--- src/rtl/dnn_pkg.sv ---
// dnn_pkg: shared neuron value, index and tx state types for the DNN layer interface
package dnn_pkg;
    localparam int DATA_W    = 5;
    localparam int N_NEURONS = 4;
    localparam int IDX_W     = $clog2(N_NEURONS);

    typedef logic signed [DATA_W-1:0] neuron_t;
    typedef logic [IDX_W-1:0]         idx_t;
    typedef enum logic {IDLE, SEND}   tx_state_t;
endpackage

--- src/rtl/output_layer_tx_if.sv ---
// output_layer_tx_if: vector capture and beat stream signals; OUTPUT_LAYER_ARGMAX_EN adds class_idx/class_valid
interface output_layer_tx_if;
    import dnn_pkg::*;
    logic    input_ready;
    neuron_t in0, in1, in2, in3;
    logic    in_accept;
    neuron_t out_data;
    idx_t    out_idx;
    logic    out_valid;
    logic    out_ready;
    logic    out_last;
    logic    overrun;
`ifdef OUTPUT_LAYER_ARGMAX_EN
    idx_t    class_idx;
    logic    class_valid;
    modport master (
        input  input_ready, in0, in1, in2, in3, out_ready,
        output in_accept, out_data, out_idx, out_valid, out_last, overrun, class_idx, class_valid
    );
    modport slave (
        output input_ready, in0, in1, in2, in3, out_ready,
        input  in_accept, out_data, out_idx, out_valid, out_last, overrun, class_idx, class_valid
    );
`else
    modport master (
        input  input_ready, in0, in1, in2, in3, out_ready,
        output in_accept, out_data, out_idx, out_valid, out_last, overrun
    );
    modport slave (
        output input_ready, in0, in1, in2, in3, out_ready,
        input  in_accept, out_data, out_idx, out_valid, out_last, overrun
    );
`endif
endinterface

--- src/rtl/output_layer_tx_argmax_tracker.sv ---
// argmax_tracker: running signed max over transferred beats; ties keep the lower index
module argmax_tracker
    import dnn_pkg::*;
(
    input  logic    clk,
    input  logic    rst_n,
    input  logic    beat,
    input  neuron_t value,
    input  idx_t    index,
    input  logic    first,
    input  logic    last,
    output idx_t    class_idx,
    output logic    class_valid
);
    neuron_t max_q;
    idx_t    arg_q;
    logic    take;

    assign take = first || (value > max_q);

    // track the best beat so far and publish it one cycle after the last beat
    always_ff @(posedge clk or negedge rst_n) begin
        if (!rst_n) begin
            max_q       <= '0;
            arg_q       <= '0;
            class_idx   <= '0;
            class_valid <= 1'b0;
        end else begin
            class_valid <= beat && last;
            if (beat && take) begin
                max_q <= value;
                arg_q <= index;
            end
            if (beat && last) class_idx <= take ? index : arg_q;
        end
    end
endmodule

--- src/rtl/output_layer_tx.sv ---
// output_layer_tx: captures a 4-neuron vector and streams it one beat per handshake; OUTPUT_LAYER_ARGMAX_EN adds argmax
module output_layer_tx
    import dnn_pkg::*;
(
    input  logic              clk,
    input  logic              rst_n,
    output_layer_tx_if.master bus
);
    tx_state_t state_q, state_d;
    neuron_t   vec_q [N_NEURONS];
    idx_t      idx_q;
    logic      overrun_q;
    logic      send, last_beat, xfer, accept, capture;

    // state register; async reset drops out_valid immediately
    always_ff @(posedge clk or negedge rst_n) begin
        if (!rst_n) state_q <= IDLE;
        else        state_q <= state_d;
    end

    // next state and beat outputs; in_accept is combinational from out_ready so the last beat can overlap a capture
    always_comb begin
        send          = state_q == SEND;
        last_beat     = idx_q == idx_t'(N_NEURONS - 1);
        xfer          = send && bus.out_ready;
        accept        = !send || (last_beat && bus.out_ready);
        capture       = bus.input_ready && accept;
        state_d       = capture ? SEND : (xfer && last_beat) ? IDLE : state_q;
        bus.in_accept = accept;
        bus.out_valid = send;
        bus.out_data  = send ? vec_q[idx_q] : '0;
        bus.out_idx   = send ? idx_q : '0;
        bus.out_last  = send && last_beat;
        bus.overrun   = overrun_q;
    end

    // capture buffer, beat index and sticky overrun on a refused vector
    always_ff @(posedge clk or negedge rst_n) begin
        if (!rst_n) begin
            vec_q     <= '{default: '0};
            idx_q     <= '0;
            overrun_q <= 1'b0;
        end else begin
            if (bus.input_ready && !accept) overrun_q <= 1'b1;
            if (capture) begin
                vec_q <= '{bus.in0, bus.in1, bus.in2, bus.in3};
                idx_q <= '0;
            end else if (xfer) begin
                idx_q <= idx_q + idx_t'(1);
            end
        end
    end

`ifdef OUTPUT_LAYER_ARGMAX_EN
    argmax_tracker u_argmax (
        .clk         (clk),
        .rst_n       (rst_n),
        .beat        (xfer),
        .value       (bus.out_data),
        .index       (idx_q),
        .first       (idx_q == '0),
        .last        (last_beat),
        .class_idx   (bus.class_idx),
        .class_valid (bus.class_valid)
    );
`endif
endmodule
--- src/flat_wrapper.sv ---
// flat-port wrapper written by rule: the top's interface ports become plain ports
module output_layer_tx_flat import dnn_pkg::*;
  (clk, rst_n, bus_input_ready, bus_in0, bus_in1, bus_in2, bus_in3, bus_out_ready, bus_in_accept, bus_out_data, bus_out_idx, bus_out_valid, bus_out_last, bus_overrun);
  output_layer_tx_if bus_i ();
  input  logic clk;
  input  logic rst_n;
  input wire logic [$bits(bus_i.input_ready)-1:0] bus_input_ready;
  input wire logic [$bits(bus_i.in0)-1:0] bus_in0;
  input wire logic [$bits(bus_i.in1)-1:0] bus_in1;
  input wire logic [$bits(bus_i.in2)-1:0] bus_in2;
  input wire logic [$bits(bus_i.in3)-1:0] bus_in3;
  input wire logic [$bits(bus_i.out_ready)-1:0] bus_out_ready;
  output wire logic [$bits(bus_i.in_accept)-1:0] bus_in_accept;
  output wire logic [$bits(bus_i.out_data)-1:0] bus_out_data;
  output wire logic [$bits(bus_i.out_idx)-1:0] bus_out_idx;
  output wire logic [$bits(bus_i.out_valid)-1:0] bus_out_valid;
  output wire logic [$bits(bus_i.out_last)-1:0] bus_out_last;
  output wire logic [$bits(bus_i.overrun)-1:0] bus_overrun;
  assign bus_i.input_ready = bus_input_ready;
  assign bus_i.in0 = bus_in0;
  assign bus_i.in1 = bus_in1;
  assign bus_i.in2 = bus_in2;
  assign bus_i.in3 = bus_in3;
  assign bus_i.out_ready = bus_out_ready;
  assign bus_in_accept = bus_i.in_accept;
  assign bus_out_data = bus_i.out_data;
  assign bus_out_idx = bus_i.out_idx;
  assign bus_out_valid = bus_i.out_valid;
  assign bus_out_last = bus_i.out_last;
  assign bus_overrun = bus_i.overrun;
  output_layer_tx u_core (.clk(clk), .rst_n(rst_n), .bus(bus_i));
endmodule
--- config.mk ---
export PLATFORM = ihp-sg13g2
export DESIGN_NAME = output_layer_tx_flat
export DESIGN_NICKNAME = d
export VERILOG_FILES = /design/src/rtl/dnn_pkg.sv /design/src/rtl/output_layer_tx_if.sv /design/src/rtl/output_layer_tx_argmax_tracker.sv /design/src/rtl/output_layer_tx.sv /design/src/flat_wrapper.sv
export SDC_FILE = /design/constraint.sdc
export NUM_CORES = 1
export LEC_CHECK = 0
export BUFFER_PORTS_ARGS = -buffer_cell sg13g2_buf_2
export CAP_MARGIN = 20
export CORE_MARGIN = 24
export CORE_UTILIZATION = 30
export CTS_CLUSTER_SIZE = 8
export DETAILED_ROUTE_END_ITERATION = 6
export GPL_ROUTABILITY_DRIVEN = 1
export REMOVE_ABC_BUFFERS = 1
export SLEW_MARGIN = 20
export SYNTH_ARGS = -nofsm -noshare
export SYNTH_HDL_FRONTEND = slang
export SYNTH_SLANG_ARGS = --single-unit
--- constraint.sdc ---
create_clock -name clk -period 2.2 [get_ports clk]
set_clock_uncertainty 0.2 [all_clocks]
set_input_delay 0.44 -clock clk [delete_from_list [all_inputs] [get_ports clk]]
set_output_delay 0.44 -clock clk [all_outputs]
set_load 0.02 [all_outputs]
==> summary.txt, run 1 <==
Pre-CTS setup slack - 542 ps
Worst Slack Setup Final - 508 ps
Initial antenna violation count - 0
CP Cell Sequence - buf_1, and2_1, and2_1, buf_2
Worst EP required - 1560 ps
Class of the worst hold path - register to register
TritonCTS clock tree - done
Worst setup SP type - register
Outcome - complete, no violations
Post-DRT Antenna Nets - 0
Reg clk slew, reported paths - 40 ps
Post-CTS Hold Fix Bufs - 0
Tap cells - 0
Worst Tran Pin Value - 291 ps
Buffers on Ports - 34
H-Tree Depth - 2
Initial Util - 0.317
# fillers - 418
Commonest non-fill, non-tap cell in the layout - buf_2
Critical Path Max Stage Delay - 360 ps
Metal4 Use GR - 0
DR WL/cell - 31.2 µm
Final setup vio count - 0
CP Capture Type - output pin
Largest net degree at the start of global routing - 9
PD cells - 681 nW/µm²
Root buf cell - buf_4
CP Class - register to output pin
Via Count - 710
Max-fanout violation count - 0
Post-CTS setup buffers - 0
Global-route wire length before repair - 5.90 mm
Final hold viol count - 0
Leakage - 276 nW
RSZ-0062 raised after global routing - no
VDD IR max - 0.00771 V
Mapped Cells - 79
Buffer and inverter count on the worst path - 2
Crit-path slowest cell - dfrbpq_1
Rows - 21
Sequential share of the synthesized area - 0.563
Gr usage total - 0.0321
Finished Layout Cells - 121
Pins Over Slew Limit - 0
Unique cell type count in the Yosys netlist - 15
Fmax - 0.591 GHz
Mean Syn Cell Area - 26.4 µm²
Most frequent cells in the layout - buf_2, dfrbpq_1, mux2_1, and2_1, buf_1
Fin area - 2380 µm²
Metal2 Use GR - 0.0700
Max-Cap Viols - 0
P&R area growth vs syn - 14.1%
Synthesis-stage register bit count - 24
# DRC - 0
Final #Nets - 147
Crit path max-delay family - flip-flops
DIE AREA - 17300 µm²
Fin crit period - 1690 ps
ANT cells - 0
Mapped cell area - 2090 µm²
Layout cell share with drive strength beyond 1 - 0.331
Vias in the first global route - 861
Bufs on Longest Clock Path - 2
Core Area - 6590 µm²
Post-CTS sizing - 0
Final GP Congestion - 0.527
Headroom to the max-slew limit - 0.884
DR vias/cell - 5.87
GRT overflow - 0
Cell Area, Placed - 2310 µm²
Post-Route WL - 3.78 mm
Critical Path AT - 1050 ps
Num ports - 35
Clock buffer count from CTS - 5
Final setup TNS - 0 ps
CTS Sinks - 24
Worst skew pair latency - 190 ps
Fin crit share - 0.769
Yosys Warn Count - 1
DP Cell Count - 116
Die Ht - 131 µm
Overall power - 1.62 mW
Metal3 Use GR - 0.0592
DRT iter0 DRCs - 22
Initial DRT Pass Iterations - 4
Estimated wirelength of the detail-placed design - 3.13 mm
Critical Path Fanout Max - 7
Die outline width - 131 µm
Crit path top cell by count - and2_1
Gr busiest metal - Metal2
state kept, by name, indices dropped and copies added (netlist names):
register	cells
u_core.vec_q	20
u_core.idx_q	2
u_core.bus.out_valid	1
u_core.bus.overrun	1
worst min-delay path, delay by kind of cell (launching register included):
kind                   cells  cell delay (ps)
AOI/OAI and AO/OA          1               40
DFF                        1              180
buffers and inverters      1               40
logic make-up (layout without fill, tap and decap cells):
group,count (synthesis),after routing,share of synthesized area
simple gates,16,16,0.0652
compound gates,6,6,0.0287
mux,25,25,0.265
buf+inv,8,50,0.0774
flops,24,24,0.563
where the power goes:
part	total (mW)	internal, mW	switching (mW)
registers	0.944	0.857	0.0876
logic	0.508	0.308	0.200
clock network	0.170	0.0837	0.0857
cells in the mapped netlist:
library cell / instances / area [µm²]
dfrbpq_1: 24 / 1180
mux2_1: 20 / 363
and2_1: 8 / 72.6
mux4_1: 5 / 191
nand2_1: 4 / 29.0
o21ai_1: 4 / 36.3
inv_1: 3 / 16.3
buf_16: 2 / 90.7
buf_8: 2 / 47.2
nand3_1: 2 / 18.1
a21oi_1: 1 / 9.07
a21oi_2: 1 / 14.5
buf_1: 1 / 7.26
nor2_1: 1 / 7.26
nor2b_1: 1 / 9.07
path summary, 6_finish.rpt:
| check | startpoint | end | slack (ps) | cells after the start |
|---|---|---|---|---|
| min in group asynchronous | rst_n | u_core.vec_q[5]$_DFFE_PN0P_ | 250 | 1 |
| max | u_core.idx_q[0]$_DFFE_PN0P_ | bus_out_last | 510 | 4 |
| max reg2reg | u_core.idx_q[1]$_DFFE_PN0P_ | u_core.vec_q[2]$_DFFE_PN0P_ | 630 | 5 |
| max in group asynchronous | rst_n | u_core.vec_q[2]$_DFFE_PN0P_ | 1060 | 3 |
| min reg2reg | u_core.bus.overrun$_DFFE_PN0P_ | u_core.bus.overrun$_DFFE_PN0P_ | 90 | 2 |
| min | u_core.bus.overrun$_DFFE_PN0P_ | u_core.bus.overrun$_DFFE_PN0P_ | 90 | 2 |
layer usage:
metal	vias to the layer above	routed length (µm)
Metal1	392	-
Metal2	308	1910
Metal3	8	1840
Metal4	2	25
Metal5	-	2
area by class of cell:
type | instances | area [µm²] | area share
Timing Repair Buffer | 42 | 367 | 0.154
Multi-Input combinational cell | 47 | 749 | 0.315
Inverter | 3 | 16.3 | 0.00686
Sequential cell | 24 | 1180 | 0.494
Clock buffer | 5 | 72.6 | 0.0305
through the flow:
stage	utilization	hold WS [ps]
after CTS	0.361	86.4
after floorplan	-	98.6
after global placement	0.350	70.4
final	0.361	86.2
after detailed placement	0.350	72.6
after global routing	0.361	114
Power figures use the tool's default switching activity.
==> run 2: changes to the inputs <==
Clock period 2.2 ns to 1.6 ns, I/O delays scaled along.
==> run 2 against run 1 <==
Net effect: die area stayed put; wire length decreased by 1.7%; non-clock buffer count is 3 higher; count of clock-buffer cells in the layout stayed put; sequential share of layout area is 0.52 points lower; via count down 0.70%; total power grew 38%; global-route usage fell by 0.12 points; combinational power is 39% higher; critical endpoint is now bus_out_data[2].
==> summary.txt, run 2 (same netlist as run 1, synthesis figures left out) <==
Outcome - complete, no violations (unchanged)
Max-fanout violation count - 0 (unchanged)
Worst Slack Setup Final - 69.2 ps (was 508 ps)
CP Capture Type - output pin (unchanged)
Critical Path Max Stage Delay - 250 ps (was 360 ps)
RSZ-0062 raised after global routing - no (unchanged)
CTS Sinks - 24 (unchanged)
Tap cells - 0 (unchanged)
Register area - 1180 µm² (about the same)
Final GP Congestion - 0.517 (was 0.527)
Reg2reg setup slack - 280 ps (was 630 ps)
DIE AREA - 17300 µm² (unchanged)
Most frequent cells in the layout - buf_2, dfrbpq_1, mux2_1, and2_1, buf_1 (unchanged)
DR WL/cell - 29.9 µm (was 31.2 µm)
DR vias/cell - 5.69 (was 5.87)
Post-DRT Antenna Nets - 0 (unchanged)
Final setup TNS - 0 ps (unchanged)
Max-Cap Viols - 0 (unchanged)
Final #Nets - 150 (was 147)
TritonCTS clock tree - done (unchanged)
Rows - 21 (unchanged)
Class of the worst hold path - register to register (unchanged)
Num ports - 35 (unchanged)
Initial antenna violation count - 0 (unchanged)
# DRC - 0 (unchanged)
Pre-CTS setup slack - 151 ps (was 542 ps)
Fin crit share - 0.957
Worst EP required - 1080 ps (was 1560 ps)
Gr usage total - 0.0309 (was 0.0321)
Critical R2R Capture - u_core.vec_q[9]$_DFFE_PN0P_ (was u_core.vec_q[2]$_DFFE_PN0P_)
Fmax - 0.653 GHz
Crit path max-delay family - flip-flops (unchanged)
Layout cell share with drive strength beyond 1 - 0.355 (was 0.331)
DRT iter0 DRCs - 26 (was 22)
Initial Util - 0.317 (unchanged)
Multi-input logic area - 749 µm² (unchanged)
Reg with most FFs - u_core.vec_q (unchanged)
Post-CTS Hold Fix Bufs - 0 (unchanged)
Initial DRT Pass Iterations - 4 (unchanged)
Bufs on Longest Clock Path - 2 (unchanged)
Worst Tran Pin Value - 234 ps (was 291 ps)
Root buf cell - buf_4 (unchanged)
Pins Over Slew Limit - 0 (unchanged)
Crit-path slowest cell - dfrbpq_2 (was dfrbpq_1)
Critical Path AT - 1010 ps (was 1050 ps)
Die Ht - 131 µm (unchanged)
Max reg flops - 20 (unchanged)
Hold path startpoint - u_core.bus.overrun$_DFFE_PN0P_ (unchanged)
Largest regs - u_core.vec_q: 20 flops, u_core.idx_q: 2 flops (unchanged)
Core Area - 6590 µm² (unchanged)
Clock buffer count from CTS - 5 (unchanged)
Hold Path Sink - u_core.bus.overrun$_DFFE_PN0P_ (unchanged)
Buffers on Ports - 34 (unchanged)
H-Tree Depth - 2 (unchanged)
Final setup vio count - 0 (unchanged)
VDD IR max - 0.00428 V (was 0.00771 V)
Estimated wirelength of the detail-placed design - 3.09 mm (was 3.13 mm)
Reg-to-Reg Start - u_core.idx_q[1]$_DFFE_PN0P_ (unchanged)
Critical Path Fanout Max - 6 (was 7)
CP Cell Sequence - buf_2, mux4_1, and2_1, buf_2 (was buf_1, and2_1, and2_1, buf_2)
Worst path depth - 4 (unchanged)
Via Count - 705 (was 710)
Worst skew pair latency - 190 ps (about the same)
Buffer and inverter count on the worst path - 2 (unchanged)
Fin crit period - 1530 ps
GRT overflow - 0 (unchanged)
P&R area growth vs syn - 15.5% (was 14.1%)
Global-route wire length before repair - 5.69 mm (was 5.90 mm)
Worst setup SP type - register (unchanged)
Commonest non-fill, non-tap cell in the layout - buf_2 (unchanged)
CP Class - register to output pin (unchanged)
Largest net degree at the start of global routing - 9 (unchanged)
Reg clk slew, reported paths - 40 ps (about the same)
Final hold viol count - 0 (unchanged)
PD cells - 927 nW/µm² (was 681 nW/µm²)
Overall power - 2.23 mW (was 1.62 mW)
Headroom to the max-slew limit - 0.907 (was 0.884)
Reg2Reg Depth - 4 (was 5)
Hold Path Depth - 2 (unchanged)
Post-Route WL - 3.71 mm (was 3.78 mm)
Crit path top cell by count - buf_2 (was and2_1)
# fillers - 423 (was 418)
Vias in the first global route - 854 (was 861)
Die outline width - 131 µm (unchanged)
Leakage - 274 nW (was 276 nW)
ANT cells - 0 (unchanged)
==> run 2: layout make-up <==
class                      instances  area share
sequential                        24       0.489
multi-input combinational         47       0.311
timing repair buffer              45       0.163
inverter                           3     0.00678
clock buffer                       5      0.0301
==> run 2: worst max-delay path by stage <==
stage | from | end | slack [ps]
2_1_floorplan | u_core.idx_q[0]$_DFFE_PN0P_ | u_core.vec_q[0]$_DFFE_PN0P_ | 150
3_3_place_gp | bus_out_ready | u_core.vec_q[7]$_DFFE_PN0P_ | 140
3_5_place_dp | bus_out_ready | u_core.vec_q[9]$_DFFE_PN0P_ | 150
4_1_cts | u_core.idx_q[0]$_DFFE_PN0P_ | bus_out_data[2] | 60
5_1_grt | u_core.idx_q[0]$_DFFE_PN0P_ | bus_out_data[1] | 3
6_report | u_core.idx_q[0]$_DFFE_PN0P_ | bus_out_data[2] | 70
==> run 2: metal layers <==
layer / wire (µm) / global-route usage
Metal2: 1860 / 0.0684
Metal4: 7 / 0
Metal5: 0 / 0
Metal3: 1840 / 0.0564
==> run 2: tightest hold or removal path: cells and delay by family (launching register included) <==
kind,cells,cell delay (ps)
DFF,1,180
buffers and inverters,1,30
AOI/OAI and AO/OA,1,40
==> run 2: repair_timing <==
action / CTS / global route
setup buffers: 0 / 0
setup endpoints to repair: 2 / 0
resized for setup: 1 / 0
==> run 2: where the power goes <==
group          switching [mW]  internal (mW)
registers               0.113           1.18
logic                   0.277          0.429
clock network           0.119          0.115
total                   0.510           1.72
==> run 2: per-stage QoR <==
stage,hold WS [ps],util,instance area [µm²],cells
2_1_floorplan,98.6,-,1940,74
3_3_place_gp,73.2,0.354,2340,119
3_5_place_dp,75.3,0.354,2340,119
4_1_cts,89.0,0.366,2410,124
5_1_grt,105,0.366,2410,124
6_report,84.3,0.366,2410,124
==> run 3: changes to the inputs <==
Settings changed: BUFFER_PORTS_ARGS -buffer_cell sg13g2_buf_2 to unset, DONT_BUFFER_PORTS set to 1.
==> run 3 against run 2 <==
Net effect: die area is the same; register-to-register slack is essentially flat; critical path depth shrank 1; count of clock-buffer cells in the layout is the same; combinational power shrank 17%; worst setup slack gained 22 ps; wire length shrank 3.3%; critical path type unchanged; largest cell class unchanged; largest power group unchanged.
==> summary.txt, run 3 (same netlist as run 1, synthesis figures left out) <==
CP Cell Sequence - buf_4, mux4_1, and2_1 (was buf_2, mux4_1, and2_1, buf_2)
Class of the worst hold path - input pin to async pin (was register to register)
Largest regs - u_core.vec_q: 20 flops, u_core.idx_q: 2 flops (unchanged)
Via Count - 603 (was 705)
Buffer and inverter count on the worst path - 1 (was 2)
DR WL/cell - 42.7 µm (was 29.9 µm)
Layout cell share with drive strength beyond 1 - 0.119 (was 0.355)
Die Ht - 131 µm (unchanged)
Largest net degree at the start of global routing - 25 (was 9)
Post-DRT Antenna Nets - 0 (unchanged)
Final setup TNS - 0 ps (unchanged)
PD cells - 1020 nW/µm² (was 927 nW/µm²)
Fmax - 0.663 GHz (was 0.653 GHz)
CTS Sinks - 24 (unchanged)
Most frequent cells in the layout - dfrbpq_1, mux2_1, and2_1, buf_4, mux4_1 (was buf_2, dfrbpq_1, mux2_1, and2_1, buf_1)
P&R area growth vs syn - -1.13% (was 15.5%)
Outcome - complete, no violations (unchanged)
Buffers on Ports - 0 (was 34)
Final Core Density - 0.313 (was 0.366)
Root buf cell - buf_4 (unchanged)
Register area - 1180 µm² (about the same)
Gr usage total - 0.0302 (was 0.0309)
# DRC - 0 (unchanged)
Fin area - 2060 µm² (was 2410 µm²)
Initial DRT Pass Iterations - 3 (was 4)
DR vias/cell - 7.18 (was 5.69)
RSZ-0062 raised after global routing - no (unchanged)
Vias in the first global route - 655 (was 854)
Initial Util - 0.317 (unchanged)
Clock buffer count from CTS - 5 (unchanged)
Tap cells - 0 (unchanged)
Critical Path Fanout Max - 7 (was 6)
Final #Nets - 110 (was 150)
H-Tree Depth - 2 (unchanged)
Leakage - 292 nW (was 274 nW)
DRT iter0 DRCs - 37 (was 26)
Fin crit share - 0.943 (was 0.957)
Critical Path Max Stage Delay - 260 ps (was 250 ps)
Num ports - 35 (unchanged)
Headroom to the max-slew limit - 0.906 (was 0.907)
DIE AREA - 17300 µm² (unchanged)
Fin crit period - 1510 ps (was 1530 ps)
Post-CTS setup buffers - 0 (unchanged)
Max-fanout violation count - 0 (unchanged)
Post-Route WL - 3.59 mm (was 3.71 mm)
Worst setup SP type - register (unchanged)
Final setup vio count - 0 (unchanged)
Max-Cap Viols - 0 (unchanged)
Die outline width - 131 µm (unchanged)
Initial antenna violation count - 0 (unchanged)
Crit-path slowest cell - dfrbpq_1 (was dfrbpq_2)
Max reg flops - 20 (unchanged)
Overall power - 2.11 mW (was 2.23 mW)
# fillers - 427 (was 423)
GRT overflow - 0 (unchanged)
Bufs on Longest Clock Path - 2 (unchanged)
Estimated wirelength of the detail-placed design - 2.92 mm (was 3.09 mm)
Cell Area, Placed - 1980 µm² (was 2340 µm²)
Crit path max-delay family - flip-flops (unchanged)
Global-route wire length before repair - 5.27 mm (was 5.69 mm)
Reg with most FFs - u_core.vec_q (unchanged)
Core Area - 6590 µm² (unchanged)
ANT cells - 0 (unchanged)
Multi-input logic area - 751 µm² (was 749 µm²)
Worst EP required - 1080 ps (about the same)
CP Capture Type - output pin (unchanged)
Final hold viol count - 0 (unchanged)
Reg clk slew, reported paths - 40 ps (about the same)
TritonCTS clock tree - done (unchanged)
Worst skew pair latency - 190 ps (about the same)
Rows - 21 (unchanged)
Critical Path AT - 990 ps (was 1010 ps)
Worst Tran Pin Value - 236 ps (was 234 ps)
Pins Over Slew Limit - 0 (unchanged)
CP Class - register to output pin (unchanged)
VDD IR max - 0.00393 V (was 0.00428 V)
Final GP Congestion - 0.531 (was 0.517)
Reg-to-Reg Start - u_core.idx_q[1]$_DFFE_PN0P_ (unchanged)
Commonest non-fill, non-tap cell in the layout - dfrbpq_1 (was buf_2)
First element of the critical path - u_core.idx_q[0]$_DFFE_PN0P_ (unchanged)
-- run 3: changes by cell type in the layout (fill, tap and decap cells not counted), sizes merged --
| cell | change |
|---|---|
| buf | -40 |
-- run 3: final timing paths --
path,endpoint,slack (ps),depth (start not counted)
max,bus_out_data[4],90,3
min,u_core.vec_q[0]$_DFFE_PN0P_,20,0
max reg2reg,u_core.vec_q[2]$_DFFE_PN0P_,280,4
min reg2reg,u_core.vec_q[15]$_DFFE_PN0P_,120,1
max in group asynchronous,u_core.vec_q[19]$_DFFE_PN0P_,1150,0
min in group clk,u_core.idx_q[1]$_DFFE_PN0P_,40,2
-- run 3: repair_timing --
action | CTS | global route
setup endpoints to repair | 0 | 4
resized for setup | 0 | 2
hold buffers | 0 | 0
-- run 3: per-stage QoR --
stage	hold WS (ps)	setup slack [ps]	cells
finish	24.4	91.0	84
global route	18.3	17.7	84
CTS	32.2	36.0	84
detailed placement	110	257	79
global placement	109	275	79
floorplan	98.6	152	74
-- run 3: area by class of cell --
class,count,area share
clock buffer,5,0.0352
inverter,3,0.00792
multi-input combinational,47,0.364
sequential,24,0.570
timing repair buffer,5,0.0229
-- run 3: power breakdown --
part	internal (mW)	switching [mW]
sequential	1.18	0.113
clock	0.115	0.120
combinational	0.343	0.244
-- run 3: per-layer routing --
metal | vias to the layer above | routed length [µm] | GRT usage
Metal1 | 317 | - | -
Metal2 | 280 | 1780 | 0.0671
Metal3 | 6 | 1790 | 0.0547
Metal4 | 0 | 18 | 0
Metal5 | - | 0 | 0
